### src/rtl/fb_write_arbiter.sv
// Framebuffer write-port arbiter: round-robin sharing between three renderers with
// an optional bus lock, plus a built-in engine that fills the framebuffer with one colour.
module fb_write_arbiter #(
    parameter int ADDR_W   = 16,
    parameter int DATA_W   = 32,
    parameter int FB_WORDS = 19200,
    parameter int LOCK_MAX = 255
) (
    input  logic                clk,
    input  logic                reset_n,
    input  logic [2:0]          req_valid,
    input  logic [2:0]          req_lock,
    input  logic [3*ADDR_W-1:0] req_addr,
    input  logic [3*DATA_W-1:0] req_data,
    output logic [2:0]          req_ready,
    input  logic                clear_start,
    input  logic [DATA_W-1:0]   clear_color,
    output logic                clear_busy,
    output logic                clear_done,
    output logic [1:0]          grant_id,
    output logic                fb_we,
    output logic [ADDR_W-1:0]   fb_addr,
    output logic [DATA_W-1:0]   fb_wdata
);

    localparam int CNT_W = $clog2(LOCK_MAX + 1);
    localparam logic [ADDR_W:0]  LAST_IDX = (ADDR_W + 1)'(FB_WORDS - 1);
    localparam logic [CNT_W-1:0] CNT_LAST = CNT_W'(LOCK_MAX - 1);

    typedef enum logic {
        ST_ARB,
        ST_CLEAR
    } state_t;

    state_t              state_q, state_d;
    logic [1:0]          rr_ptr;
    logic [1:0]          lock_owner;
    logic                locked;
    logic [CNT_W-1:0]    lock_cnt;
    logic [ADDR_W:0]     clear_idx;
    logic [DATA_W-1:0]   clear_color_q;

    logic [1:0]          win_id;
    logic                win_found;
    logic [2:0]          scan_sum;
    logic [1:0]          scan_cand;
    logic [1:0]          xfer_id;
    logic                xfer;
    logic                start_clear;
    logic                clear_last;
    logic [ADDR_W-1:0]   sel_addr;
    logic [DATA_W-1:0]   sel_data;

    function automatic logic [1:0] ptr_after(input logic [1:0] id);
        return (id == 2'd2) ? 2'd0 : id + 2'd1;
    endfunction

    // Scan highest-to-lowest priority so the candidate nearest the pointer is kept last.
    always_comb begin
        win_found = 1'b0;
        win_id    = 2'd0;
        scan_sum  = 3'd0;
        scan_cand = 2'd0;
        for (int k = 2; k >= 0; k--) begin
            scan_sum  = {1'b0, rr_ptr} + 3'(k);
            scan_cand = (scan_sum >= 3'd3) ? 2'(scan_sum - 3'd3) : scan_sum[1:0];
            if (req_valid[scan_cand]) begin
                win_found = 1'b1;
                win_id    = scan_cand;
            end
        end
    end

    always_comb begin
        start_clear = (state_q == ST_ARB) && clear_start;
        clear_last  = (state_q == ST_CLEAR) && (clear_idx == LAST_IDX);
        req_ready   = 3'b000;
        if ((state_q == ST_ARB) && !clear_start) begin
            if (locked) begin
                req_ready[lock_owner] = req_valid[lock_owner];
            end else if (win_found) begin
                req_ready[win_id] = 1'b1;
            end
        end
        xfer    = |(req_valid & req_ready);
        xfer_id = locked ? lock_owner : win_id;
    end

    always_comb begin
        sel_addr = req_addr[0 +: ADDR_W];
        sel_data = req_data[0 +: DATA_W];
        case (xfer_id)
            2'd1: begin
                sel_addr = req_addr[ADDR_W +: ADDR_W];
                sel_data = req_data[DATA_W +: DATA_W];
            end
            2'd2: begin
                sel_addr = req_addr[2*ADDR_W +: ADDR_W];
                sel_data = req_data[2*DATA_W +: DATA_W];
            end
            default: ;
        endcase
    end

    always_comb begin
        state_d = state_q;
        case (state_q)
            ST_ARB:   if (clear_start) state_d = ST_CLEAR;
            ST_CLEAR: if (clear_last)  state_d = ST_ARB;
            default:  state_d = ST_ARB;
        endcase
    end

    always_ff @(posedge clk or negedge reset_n) begin
        if (!reset_n) state_q <= ST_ARB;
        else          state_q <= state_d;
    end

    // The write port is registered; idle cycles drop fb_we but hold address and data.
    always_ff @(posedge clk or negedge reset_n) begin
        if (!reset_n) begin
            fb_we         <= 1'b0;
            fb_addr       <= '0;
            fb_wdata      <= '0;
            grant_id      <= 2'd0;
            clear_busy    <= 1'b0;
            clear_done    <= 1'b0;
            rr_ptr        <= 2'd0;
            lock_owner    <= 2'd0;
            locked        <= 1'b0;
            lock_cnt      <= '0;
            clear_idx     <= '0;
            clear_color_q <= '0;
        end else begin
            fb_we      <= 1'b0;
            clear_done <= 1'b0;
            clear_busy <= start_clear || (state_q == ST_CLEAR);
            if (state_q == ST_CLEAR) begin
                fb_we     <= 1'b1;
                fb_addr   <= clear_idx[ADDR_W-1:0];
                fb_wdata  <= clear_color_q;
                clear_idx <= clear_idx + 1'b1;
                if (clear_last) begin
                    clear_done <= 1'b1;
                    rr_ptr     <= 2'd0;
                end
            end else if (start_clear) begin
                clear_color_q <= clear_color;
                clear_idx     <= '0;
                locked        <= 1'b0;
                lock_cnt      <= '0;
            end else if (xfer) begin
                fb_we      <= 1'b1;
                fb_addr    <= sel_addr;
                fb_wdata   <= sel_data;
                grant_id   <= xfer_id;
                rr_ptr     <= ptr_after(xfer_id);
                lock_owner <= xfer_id;
                locked     <= req_lock[xfer_id];
                lock_cnt   <= '0;
            end else if (locked) begin
                // A lock owner that stays idle too long loses the bus.
                if (lock_cnt == CNT_LAST) begin
                    locked   <= 1'b0;
                    lock_cnt <= '0;
                    rr_ptr   <= ptr_after(lock_owner);
                end else begin
                    lock_cnt <= lock_cnt + 1'b1;
                end
            end
        end
    end

endmodule

### config.mk
export PLATFORM = asap7
export DESIGN_NAME = fb_write_arbiter
export DESIGN_NICKNAME = d
export VERILOG_FILES = /design/src/rtl/fb_write_arbiter.sv
export SDC_FILE = /design/constraint.sdc
export NUM_CORES = 1
export LEC_CHECK = 0
export ABC_AREA = 1
export BUFFER_PORTS_ARGS = -buffer_cell BUFx2_ASAP7_75t_R
export CAP_MARGIN = 20
export CORE_MARGIN = 1
export CORE_UTILIZATION = 30
export CORNER = BC
export DETAILED_ROUTE_END_ITERATION = 6
export SLEW_MARGIN = 20
export SYNTH_ARGS = -nofsm -noshare
export SYNTH_HDL_FRONTEND = slang
export SYNTH_SLANG_ARGS = --single-unit
### constraint.sdc
# times in ps, capacitances in fF
create_clock -name clk -period 485 [get_ports clk]
set_input_delay 72.75 -clock clk [delete_from_list [all_inputs] [get_ports clk]]
set_output_delay 72.75 -clock clk [all_outputs]
set_load 2 [all_outputs]
* Word level (Yosys, flattened, before mapping)
Cells that the tools add are included.
** Cells by class
- $lt $le $gt $ge :: 11
- Bitwise logic cells :: 4
- $add $sub $neg :: 9
- Reductions and logical operators :: 18
- Mux-type cells :: 61
- Equal/unequal tests :: 7
** Operators by type and width (count)
- $mux 32 :: 3
- $pmux 32 s2 :: 1
- $mux 16 :: 3
- $mux 17 :: 2
- $mux 8 :: 4
- $pmux 16 s2 :: 1
- $mux 2 :: 15
- $mux 1 :: 21
- $lt 2x3->1 const B :: 6
- $add 17x1->17 const B :: 1
- $eq 17x15->1 const B :: 1
- $bmux 1 s2 :: 5
- $mux 3 :: 3
- $reduce_bool 3->1 :: 3
- $add 8x1->8 const B :: 1
- $eq 8x8->1 const B :: 1
- $and 3x3->3 :: 2
- $ge 3x2->1 const B :: 2
- $reduce_and 2->1 :: 3
- $sub 2x2->2 const B :: 3
- $logic_and 1x1->1 :: 5
- $add 2x1->2 const B :: 2
- $demux 1 s2 :: 2
- $eq 2x2->1 const B :: 2
- other kinds (15) :: 18
** Storage, ports and cells
- Register bits after elaboration :: 114
- Output and inout bits :: 56
- Input bits :: 185
- Word-level logic and storage cells :: 122

* Longest topological paths before layout
Gate-level depths: netlist of run 1.
- Depth in word-level cells :: 20
- Gate-level depth with buffers :: 16
- Mapped depth without buffers :: 14

* Least setup slack after synthesis of run 1
No wires, ideal clock.
- Path kind :: reg2reg
- From :: register rr_ptr[0]
- To :: register fb_wdata[16]
- Cell stages (with the launch flop) :: 15
- Path buffers :: 2
- Slack :: 209.7 ps
- Setup time :: 15.1 ps
- Clock period less this slack :: 275.3 ps
- Required time :: 469.9 ps
- Arrival :: 260.2 ps
- Cells stage by stage :: DFFASRHQNx1 INVx2 NAND3x2 OAI21x1 NOR2x1 INVx1 OAI21x1 NAND2x1 NAND2x1 XNOR2x2 BUFx6f BUFx6f NOR2x1 OAI21x1 NAND2x1
** Between the ends
- Word-level cells in the longest chain between the ends :: 19
- Elaborated cells on any way between the ends :: 42
- Those cells by class :: 5 x add/sub; 5 x order compare; 2 x eq/ne; 25 x mux; 1 x bitwise; 4 x reduce/logical
** RTL lines
- from (decl) :: RTL line 36 : logic [1:0] rr_ptr;
- from (signal assigned) :: RTL line 157 : rr_ptr <= ptr_after(xfer_id);
- from (signal assigned) :: RTL line 166 : rr_ptr <= ptr_after(lock_owner);
- $add 2x2->3 :: RTL line 65 : scan_sum = {1'b0, rr_ptr} + 3'(k);
- $ge 3x2->1 / $sub 2x2->2 (equally long branches) :: RTL line 66 : scan_cand = (scan_sum >= 3'd3) ? 2'(scan_sum - 3'd3) : scan_sum[1:0];
- $mux 2 :: RTL line 66
- $bmux 1 s2 :: RTL line 67 : if (req_valid[scan_cand]) begin
- $mux 1 (implied by the code) :: RTL line 67
- $mux 2 (3 in series) :: RTL line 67
- $lt 2x3->1 (implied by the code) / $ge 2x1->1 (equally long branches) :: RTL line 82 : req_ready[win_id] = 1'b1;
- $logic_and 1x1->1 (implied by the code) :: RTL line 82
- $mux 1 (implied by the code) :: RTL line 82
- $demux 1 s2 :: RTL line 82
- $mux 3 :: RTL line 81 : end else if (win_found) begin
- $mux 3 :: RTL line 79 : if (locked) begin
- $mux 3 :: RTL line 78 : if ((state_q == ST_ARB) && !clear_start) begin
- $and 3x3->3 :: RTL line 85 : xfer = |(req_valid & req_ready);
- $reduce_or 3->1 :: RTL line 85
- $reduce_bool 2->1 (no line)
- $reduce_and 2->1 (no line)
- to (signal assigned) :: RTL line 141 : fb_wdata <= clear_color_q;
- to (signal assigned) :: RTL line 155 : fb_wdata <= sel_data;
- to (decl) :: RTL line 23 : output logic [DATA_W-1:0] fb_wdata
Several ways; a longest one is shown, not always the timed one. The select of a mux whose other input is x is not followed.
A chain may end at the register's enable or synchronous reset.

* Worst setup path after layout of run 1
- From :: register rr_ptr[1]
- To :: register fb_wdata[4]
The elaborated chain is that of the path after synthesis.

==> results of run 1 <==
-- kinds of logic after synthesis --
group                  synth area share
AND/OR/NAND/NOR                   0.240
buffers and inverters             0.128
flip-flops                        0.389
XOR/XNOR                         0.0130
AO/OA/AOI/OAI                     0.230
other                          0.000393
-- layout make-up --
type | instances | area (um^2) | area share
clock buffers | 20 | 4.07 | 0.0289
clock inverters | 12 | 1.34 | 0.00953
inverters | 231 | 10.2 | 0.0723
multi-input cells | 519 | 53.9 | 0.383
flip-flops and latches | 114 | 43.2 | 0.307
well taps | 142 | 4.14 | 0.0294
tie cells | 114 | 4.99 | 0.0354
repair buffers | 252 | 18.9 | 0.134
-- registers in the layout, indices dropped and copies added, names as in the netlist --
signal / count
state_q: 1
clear_busy: 1
fb_wdata: 32
fb_addr: 16
fb_we: 1
clear_color_q: 32
locked: 1
lock_cnt: 8
clear_idx: 17
rr_ptr: 2
lock_owner: 2
clear_done: 1
-- stage by stage --
| step | utilization | hold slack [ps] | instances | power [W] |
|---|---|---|---|---|
| floorplan | - | 42.8 | 1024 | 0.000633 |
| finish | 0.382 | 26.2 | 1404 | 0.00115 |
| detailed placement | 0.367 | 44.8 | 1372 | 0.000729 |
| CTS | 0.382 | 29.9 | 1404 | 0.00116 |
| global placement | 0.367 | 45.0 | 1372 | 0.000728 |
| global route | 0.382 | 26.4 | 1404 | 0.00119 |
-- per-layer routing --
metal  global-route usage  vias up  wire (um)
M4                 0.0238      156        264
M3                  0.156      525       1380
M2                  0.179     4725       1130
M7                      0        -          0
M6                      0        0          0
M5                 0.0266        4        145
M1                      -     3372          -
-- power by group --
part / internal [W] / switching [W]
Combinational: 0.000153 / 0.000210
Clock: 0.000253 / 0.000179
Sequential: 0.000329 / 0.0000289
-- worst min-delay path by stage --
stage / end / slack (ps) / cells past startpoint
CTS: clear_color_q[4] / 30 / 3
detailed placement: lock_cnt[6] / 45 / 1
global route: clear_idx[2] / 26 / 1
finish: clear_idx[2] / 26 / 1
floorplan: lock_cnt[6] / 43 / 1
global placement: lock_cnt[6] / 45 / 1
-- worst register-to-register path: stages, from the launching register on --
cell         delay (ps)
DFFASRHQNx1          66
XOR2x2               38
OAI21x1              10
NOR2x1               14
INVx1                 9
OAI21x1              11
NAND2x1              11
AOI21x1              28
NOR2x2               41
INVx3                61
BUFx3                45
OAI21x1              22
NAND2x1              10
-- cells in the final DEF, fill, tap and decap left out, drive strengths merged --
cell type	synthesis	final
NAND2	113	113
AOI22	38	38
AOI21	17	17
NOR3	8	8
NAND3	3	3
AND3	48	48
AND2	17	17
XOR2	5	5
OAI22	12	12
TIEHI	1	114
XNOR2	4	4
AND4	2	2
OR5	1	1
OR3	1	1
OA21	12	12
AO21	43	43
OR4	3	3
INV	231	242
OA211	1	1
OR2	1	1
OAI21	96	96
AND5	1	1
DFFASRHQN	114	114
BUF	46	272
NOR2	93	93
CKINVDC	0	1
==> qor.txt, run 1 <==
Critical Path Source Type -> flop
worst-path cell chain -> XOR2x2, OAI21x1, NOR2x1, INVx1, OAI21x1, NAND2x1, AOI21x1, NOR2x2, INVx3, BUFx3, OAI21x1, NAND2x1
fillers -> 1945
Post-synth top cells -> INVx1 (228), DFFASRHQNx1 (114), NAND2x1 (112), OAI21x1 (96), NOR2x1 (92)
Critical path origin -> rr_ptr[1]
peak supply drop -> 2.40 mV
WP depth -> 12
H-Tree Depth -> 4
number of hold buffers added after cts -> 0
final hold vios -> 0
proportion of layout cells with a drive suffix above 1 -> 0.265
CP top delay family -> buffers and inverters
num rows -> 71
Final Cycle Share -> 0.789
dominant cell by count in the synthesized netlist -> INVx1
crit path time final -> 382 ps
number of synthesized register bits -> 114
Register-to-Register Path Depth -> 12
RR Endpoint -> fb_wdata[4]
fmax -> 2610 MHz
Final Max Slew Viols -> 0
RSZ-0062 raised after global routing -> no
# DRC -> 0
clock transition at the registers of the reported paths -> 12 ps
initial DRC count -> 163
area share of the largest cell type after synthesis -> 0.389
initial core utilization -> 0.302
IO Pins -> 241
nets -> 1434
min-delay worst type -> in2async
# port buffers -> 240
Finish-stage setup viols -> 0
CP Max Fanout -> 18
DRT antenna net count -> 0
first-pass GRT wire length -> 4.48 mm
die area -> 452 um^2
Most used DFF post-synth -> DFFASRHQNx1
CP arrival -> 431 ps
r2r setup slk -> 103 ps
Worst path slowest cell -> DFFASRHQNx1
Area contributors post-synth -> DFFASRHQNx1 (39%), OAI21x1 (10%), INVx1 (9.0%)
all-layer global routing usage -> 0.0788
clk sinks -> 114
pin count of the biggest net entering global routing -> 61
Num CTS Buffers -> 17
post-route cell area -> 141 um^2
die height -> 21.3 um
Resized Gates After CTS -> 0
Worst Skew -> 7.97 ps
Static Leak -> 71.7 nW
total number of vias -> 8782
Clock Path Buffers -> 2
chip width -> 21.3 um
Skew-Pair Late Insertion Delay -> 65 ps
maxcap violations -> 0
status -> finished clean
CTS tree -> built
DRT Pass-1 Iters -> 2
area post-placement -> 135 um^2
final wirelength -> 2.92 mm
Setup crit end -> fb_wdata[4]
number of global-route vias before repair -> 8545
routed wire length per instance -> 2.08 um
CP bufs+invs -> 3
Netlist Area Pre-Place -> 111 um^2
Required @ worst endpoint -> 533 ps
Ys Warns -> 1
Core ar. -> 369 um^2
synthesis-to-layout area growth -> 26.5%
synthesized area per cell -> 0.122 um^2
critical path's most frequent cell -> OAI21x1
vias per cell -> 6.25
Remaining Overflow, GRT -> 0
worst setup slack after layout -> 103 ps
Total Neg Setup Slack -> 0 ps
Slew @ Worst Pin -> 198 ps
Root Buffer -> BUFx4
Critical Path End Type -> flop
hpwl dp -> 2.19 mm
Yosys top cell by area -> DFFASRHQNx1
Gate Count Post-Synth -> 911
pre-CTS WS -> 98.6 ps
Seq/Total Area, Yosys -> 0.389
ys async rst share -> 1.00
Post-CTS Setup Bufs -> 0
Worst Setup Path Type -> reg2reg
CP peak stage delay -> 66 ps
Placer Congestion -> 0.546
reg-to-reg startpoint -> rr_ptr[1]
power per cell area -> 8200 nW/um^2
Antenna Cells -> 0
Slew headroom -> 0.382
number of library cell types mapped by synthesis -> 34
Note: power is estimated with default switching activity, not from simulation.
==> run 2: changes to the inputs <==
==> constraint.sdc (replaced) <==
# times in ps, capacitances in fF
create_clock -name clk -period 370 [get_ports clk]
set_input_delay 55.5 -clock clk [delete_from_list [all_inputs] [get_ports clk]]
set_output_delay 55.5 -clock clk [all_outputs]
set_load 2 [all_outputs]
==> qor.txt, run 2 (same netlist as run 1, synthesis figures left out) <==
status -> finished clean
area of the multi-input gates -> 53.9 um^2
Antenna Cells -> 0
clk sinks -> 114
Worst Skew -> 4.27 ps
chip width -> 21.3 um
hpwl dp -> 2.30 mm
DRT antenna net count -> 0
Final Cycle Share -> 0.904
Slew headroom -> 0.506
# port buffers -> 240
peak supply drop -> 3.41 mV
initial DRC count -> 181
first-pass GRT wire length -> 4.50 mm
area post-placement -> 138 um^2
clock transition at the registers of the reported paths -> 13 ps
Skew-Pair Late Insertion Delay -> 62 ps
Required @ worst endpoint -> 416 ps
CP Max Fanout -> 19
Critical Path Source Type -> flop
Core ar. -> 369 um^2
CTS tree -> built
CP arrival -> 380 ps
# placed instances -> 1392
M3 Use GR -> 0.157
Static Leak -> 74.3 nW
commonest cells after routing, fill and taps aside -> BUFx2 (241), INVx1 (227), DFFASRHQNx1 (114), TIEHIx1 (114), NAND2x1 (111)
most common cell after layout, fill and taps aside -> BUFx2
RSZ-0062 raised after global routing -> no
IO Pins -> 241
pin count of the biggest net entering global routing -> 46
die area -> 452 um^2
post-route cell area -> 143 um^2
power per cell area -> 10500 nW/um^2
Finished Core Util -> 0.388
Final Hold Slack -> 12.1 ps
all-layer global routing usage -> 0.0794
M4 Use GR -> 0.0246
min-delay worst type -> in2async
nets -> 1456
total number of vias -> 8887
number of global-route vias before repair -> 8499
Critical Path End Type -> flop
RR Endpoint -> fb_wdata[10]
Resized Gates After CTS -> 0
H-Tree Depth -> 4
reg-to-reg startpoint -> rr_ptr[1]
Finish-stage setup viols -> 0
crit path time final -> 334 ps
vias per cell -> 6.23
Regs by FF count -> clear_color_q (32), fb_wdata (32), clear_idx (17)
synthesis-to-layout area growth -> 28.8%
Final Max Slew Viols -> 0
die height -> 21.3 um
Slew @ Worst Pin -> 158 ps
Num CTS Buffers -> 17
Worst Setup Path Type -> reg2reg
gr busiest metal -> M2
DRT Pass-1 Iters -> 4
FF/Latch Area -> 43.2 um^2
num rows -> 71
Remaining Overflow, GRT -> 0
routed wire length per instance -> 2.06 um
final hold vios -> 0
fillers -> 1944
Total Neg Setup Slack -> 0 ps
# DRC -> 0
Register-to-Register Path Depth -> 12
maxcap violations -> 0
proportion of layout cells with a drive suffix above 1 -> 0.277
final wirelength -> 2.94 mm
Root Buffer -> BUFx4
r2r setup slk -> 36 ps
initial core utilization -> 0.302
Placer Congestion -> 0.557
Clock Path Buffers -> 2
fmax -> 2990 MHz
grt M2 use -> 0.182
non-filler cells, final -> 1426
==> run 2: timing repair <==
item | in CTS | in global routing
endpoints found under the hold margin | 5 | 0
hold buffers | 2 | 0
setup buffers | 0 | 0
==> run 2: per-stage QoR <==
| stage | setup WS (ps) | power [W] |
|---|---|---|
| 2_1_floorplan | 94.7 | 0.000830 |
| 3_3_place_gp | 44.5 | 0.000965 |
| 6_report | 35.6 | 0.00150 |
| 4_1_cts | 37.3 | 0.00152 |
| 3_5_place_dp | 40.1 | 0.000969 |
| 5_1_grt | 18.9 | 0.00156 |
==> run 2: report_power, final <==
group / internal, W / total, W / leakage [nW] / switching [W]
sequential: 0.000431 / 0.000467 / 12.5 / 0.0000361
clock: 0.000314 / 0.000545 / 4.57 / 0.000231
combinational: 0.000209 / 0.000492 / 57.2 / 0.000283
==> run 2: final cells by class <==
type	count	share of cell area
Clock buffer	19	0.0268
Clock inverter	13	0.00978
Inverter	231	0.0711
Multi-Input combinational cell	519	0.377
Sequential cell	114	0.302
Tap cell	142	0.0289
Tie cell	114	0.0348
Timing Repair Buffer	274	0.150
==> run 2: routing by layer <==
layer  wire, um  vias up
M1            -     3416
M2         1150     4810
M3         1400      518
M4          261      143
M5          133        0
M6            0        0
M7            0        -
==> run 2: worst max-delay path by stage <==
stage / start / depth (start not counted) / to / slack, ps
6_report: rr_ptr[1] / 12 / fb_wdata[10] / 36
5_1_grt: rr_ptr[0] / 13 / fb_wdata[10] / 19
4_1_cts: rr_ptr[1] / 12 / lock_cnt[1] / 37
3_5_place_dp: rr_ptr[1] / 12 / fb_wdata[6] / 40
3_3_place_gp: req_valid[1] / 13 / fb_wdata[7] / 44
2_1_floorplan: rr_ptr[0] / 14 / fb_wdata[16] / 95
==> run 2: critical path, cell delays in order (launching register included) <==
cell and delay (ps):
DFFASRHQNx1 66, XOR2x2 36, OAI21x1 10, NOR2x1 14, INVx1 9, OAI21x1 11, NAND2x1 11, AOI21x1 26
NOR2x2 29, INVx3 42, BUFx3 30, OAI21x1 11, NAND2x1 8
==> run 3: changes to the inputs <==
--- a/config.mk
+++ b/config.mk
@@ -5,14 +5,13 @@
 export SDC_FILE = /design/constraint.sdc
 export NUM_CORES = 1
 export LEC_CHECK = 0
-export ABC_AREA = 1
+export ABC_AREA = 0
 export BUFFER_PORTS_ARGS = -buffer_cell BUFx2_ASAP7_75t_R
 export CAP_MARGIN = 20
 export CORE_MARGIN = 1
 export CORE_UTILIZATION = 30
 export CORNER = BC
 export DETAILED_ROUTE_END_ITERATION = 6
-export SLEW_MARGIN = 20
 export SYNTH_ARGS = -nofsm -noshare
 export SYNTH_HDL_FRONTEND = slang
 export SYNTH_SLANG_ARGS = --single-unit
==> qor.txt, run 3 <==
Yosys top cell by area -> DFFASRHQNx1
initial core utilization -> 0.305
Critical Path End Type -> flop
Worst Skew -> 4.14 ps
first-pass GRT wire length -> 3.98 mm
IO Pins -> 241
Comb pwr share -> 0.284
hpwl dp -> 1.90 mm
M3 wire len -> 1.19 mm
total number of vias -> 8068
# DRC -> 0
Compound-Gate Fraction of Synth Area -> 0.272
crit path time final -> 300 ps
CP arrival -> 346 ps
H-Tree Depth -> 4
Final Max Slew Viols -> 0
Resized Gates After CTS -> 0
DRT antenna net count -> 0
RSZ-0062 raised after global routing -> no
clock transition at the registers of the reported paths -> 13 ps
length of routed wiring on M2 -> 1.05 mm
Total Neg Setup Slack -> 0 ps
die height -> 19.5 um
dominant cell by count in the synthesized netlist -> DFFASRHQNx1
Area contributors post-synth -> DFFASRHQNx1 (47%), AO222x2 (9.1%), AO221x1 (7.3%)
chip width -> 19.5 um
area share of the largest cell type after synthesis -> 0.470
maxcap violations -> 0
peak supply drop -> 3.37 mV
Slew @ Worst Pin -> 143 ps
DRT Pass-1 Iters -> 4
Worst Setup Path Type -> reg2reg
Final Cycle Share -> 0.812
Int Power -> 0.00107 W
nets -> 1156
main combinational cell family by area after synthesis -> compound AO/OA/AOI/OAI gates
Slew headroom -> 0.554
# placed instances -> 1080
number of library cell types mapped by synthesis -> 32
Num CTS Buffers -> 17
Required @ worst endpoint -> 416 ps
switching fraction of total power -> 0.300
most common cell after layout, fill and taps aside -> BUFx2
Ys Warns -> 1
final hold vios -> 0
synthesis-to-layout area growth -> 32.2%
Remaining Overflow, GRT -> 0
Placer Congestion -> 0.567
final wirelength -> 2.67 mm
proportion of layout cells with a drive suffix above 1 -> 0.380
Antenna Cells -> 0
die area -> 380 um^2
Most used DFF post-synth -> DFFASRHQNx1
Register-to-Register Path Depth -> 7
Regs by FF count -> clear_color_q (32), fb_wdata (32), clear_idx (17)
# port buffers -> 240
Finished Core Util -> 0.403
Final Hold Slack -> 4.91 ps
clk sinks -> 114
Clock Power Share -> 0.398
Core ar. -> 301 um^2
all-layer global routing usage -> 0.0832
ys async rst share -> 1.00
r2r setup slk -> 70 ps
Post-synth top cells -> DFFASRHQNx1 (114), INVx1 (112), AO21x1 (58), AND3x1 (52)
number of global-route vias before repair -> 7168
CP Max Fanout -> 23
Static Leak -> 56.6 nW
Skew-Pair Late Insertion Delay -> 62 ps
commonest cells after routing, fill and taps aside -> BUFx2 (239), DFFASRHQNx1 (114), TIEHIx1 (114), INVx1 (112), AO21x1 (58)
synthesized area per cell -> 0.145 um^2
power per cell area -> 12600 nW/um^2
number of hold buffers added after cts -> 0
initial DRC count -> 250
num rows -> 64
Post-CTS Setup Bufs -> 0
XOR/XNOR share of the synthesized area -> 0.00524
Netlist Area Pre-Place -> 91.9 um^2
worst hold stages -> 2
Critical Path Source Type -> flop
Clock Path Buffers -> 2
non-filler cells, final -> 1110
WL M4 -> 248 um
number of synthesized register bits -> 114
Root Buffer -> BUFx4
sequential power share -> 0.318
Gate Count Post-Synth -> 634
pin count of the biggest net entering global routing -> 72
Finish-stage setup viols -> 0
simple-gate area share of the yosys netlist -> 0.160
switching pwr -> 0.000459 W
adder-cell share of the synthesized area -> 0
Seq/Total Area, Yosys -> 0.470
fmax -> 3330 MHz
CTS tree -> built
vias per cell -> 7.27
min-delay worst type -> in2reg
status -> finished clean
routed wire length per instance -> 2.40 um
[run 3: path summary, 6_finish.rpt]
| kind | start | end |
|---|---|---|
| max | locked | fb_wdata[1] |
| min | clear_color[6] | clear_color_q[6] |
| max reg2reg | locked | fb_wdata[1] |
| min reg2reg | clear_color_q[13] | clear_color_q[13] |
| max in group asynchronous | reset_n | fb_addr[7] |
| min in group asynchronous | reset_n | clear_color_q[9] |
[run 3: per-stage QoR]
| step | power, W | instance area (um^2) | setup slack (ps) |
|---|---|---|---|
| finish | 0.00153 | 121 | 69.6 |
| CTS | 0.00154 | 121 | 70.7 |
| global placement | 0.000929 | 116 | 61.3 |
| detailed placement | 0.000930 | 116 | 56.4 |
| floorplan | 0.000795 | 96.8 | 98.9 |
| global route | 0.00158 | 121 | 61.4 |
[run 3: kinds of logic after synthesis]
| logic type | after synthesis |
|---|---|
| XOR/XNOR | 3 |
| AND/OR/NAND/NOR | 164 |
| other | 1 |
| flip-flops | 114 |
| buffers and inverters | 160 |
| AO/OA/AOI/OAI | 192 |
[run 3: area by class of cell]
type                            instances  area (um^2)
Sequential cell                       114         43.2
Fill cell                            1560          180
Clock inverter                          5        0.408
Clock buffer                           25         5.18
Timing Repair Buffer                  253         18.8
Tie cell                              114         4.99
Multi-Input combinational cell        359         40.2
Inverter                              112         4.90
Tap cell                              128         3.73
[run 3: routing by layer]
metal | vias up | GRT usage | part of all wire
M1 | 2872 | - | -
M2 | 4463 | 0.195 | 0.39
M3 | 564 | 0.153 | 0.45
M4 | 169 | 0.0286 | 0.093
M5 | 0 | 0.0342 | 0.066
M6 | 0 | 0 | 0
M7 | - | 0 | 0
[run 3: worst max-delay path, cell delays in order (launching register included)]
cell and delay [ps]:
DFFASRHQNx1 62, BUFx3 28, AND2x2 17, OA31x2 18, AOI21x1 13, AO31x2 28, AND3x1 70, AO221x1 36
[run 3: power groups by stage]
stage / combinational [W] / sequential [W] / clock [W]
detailed placement: 0.000436 / 0.000494 / 0
CTS: 0.000437 / 0.000487 / 0.000615
floorplan: 0.000308 / 0.000487 / 0
finish: 0.000435 / 0.000487 / 0.000608
global placement: 0.000435 / 0.000494 / 0
global route: 0.000457 / 0.000490 / 0.000630
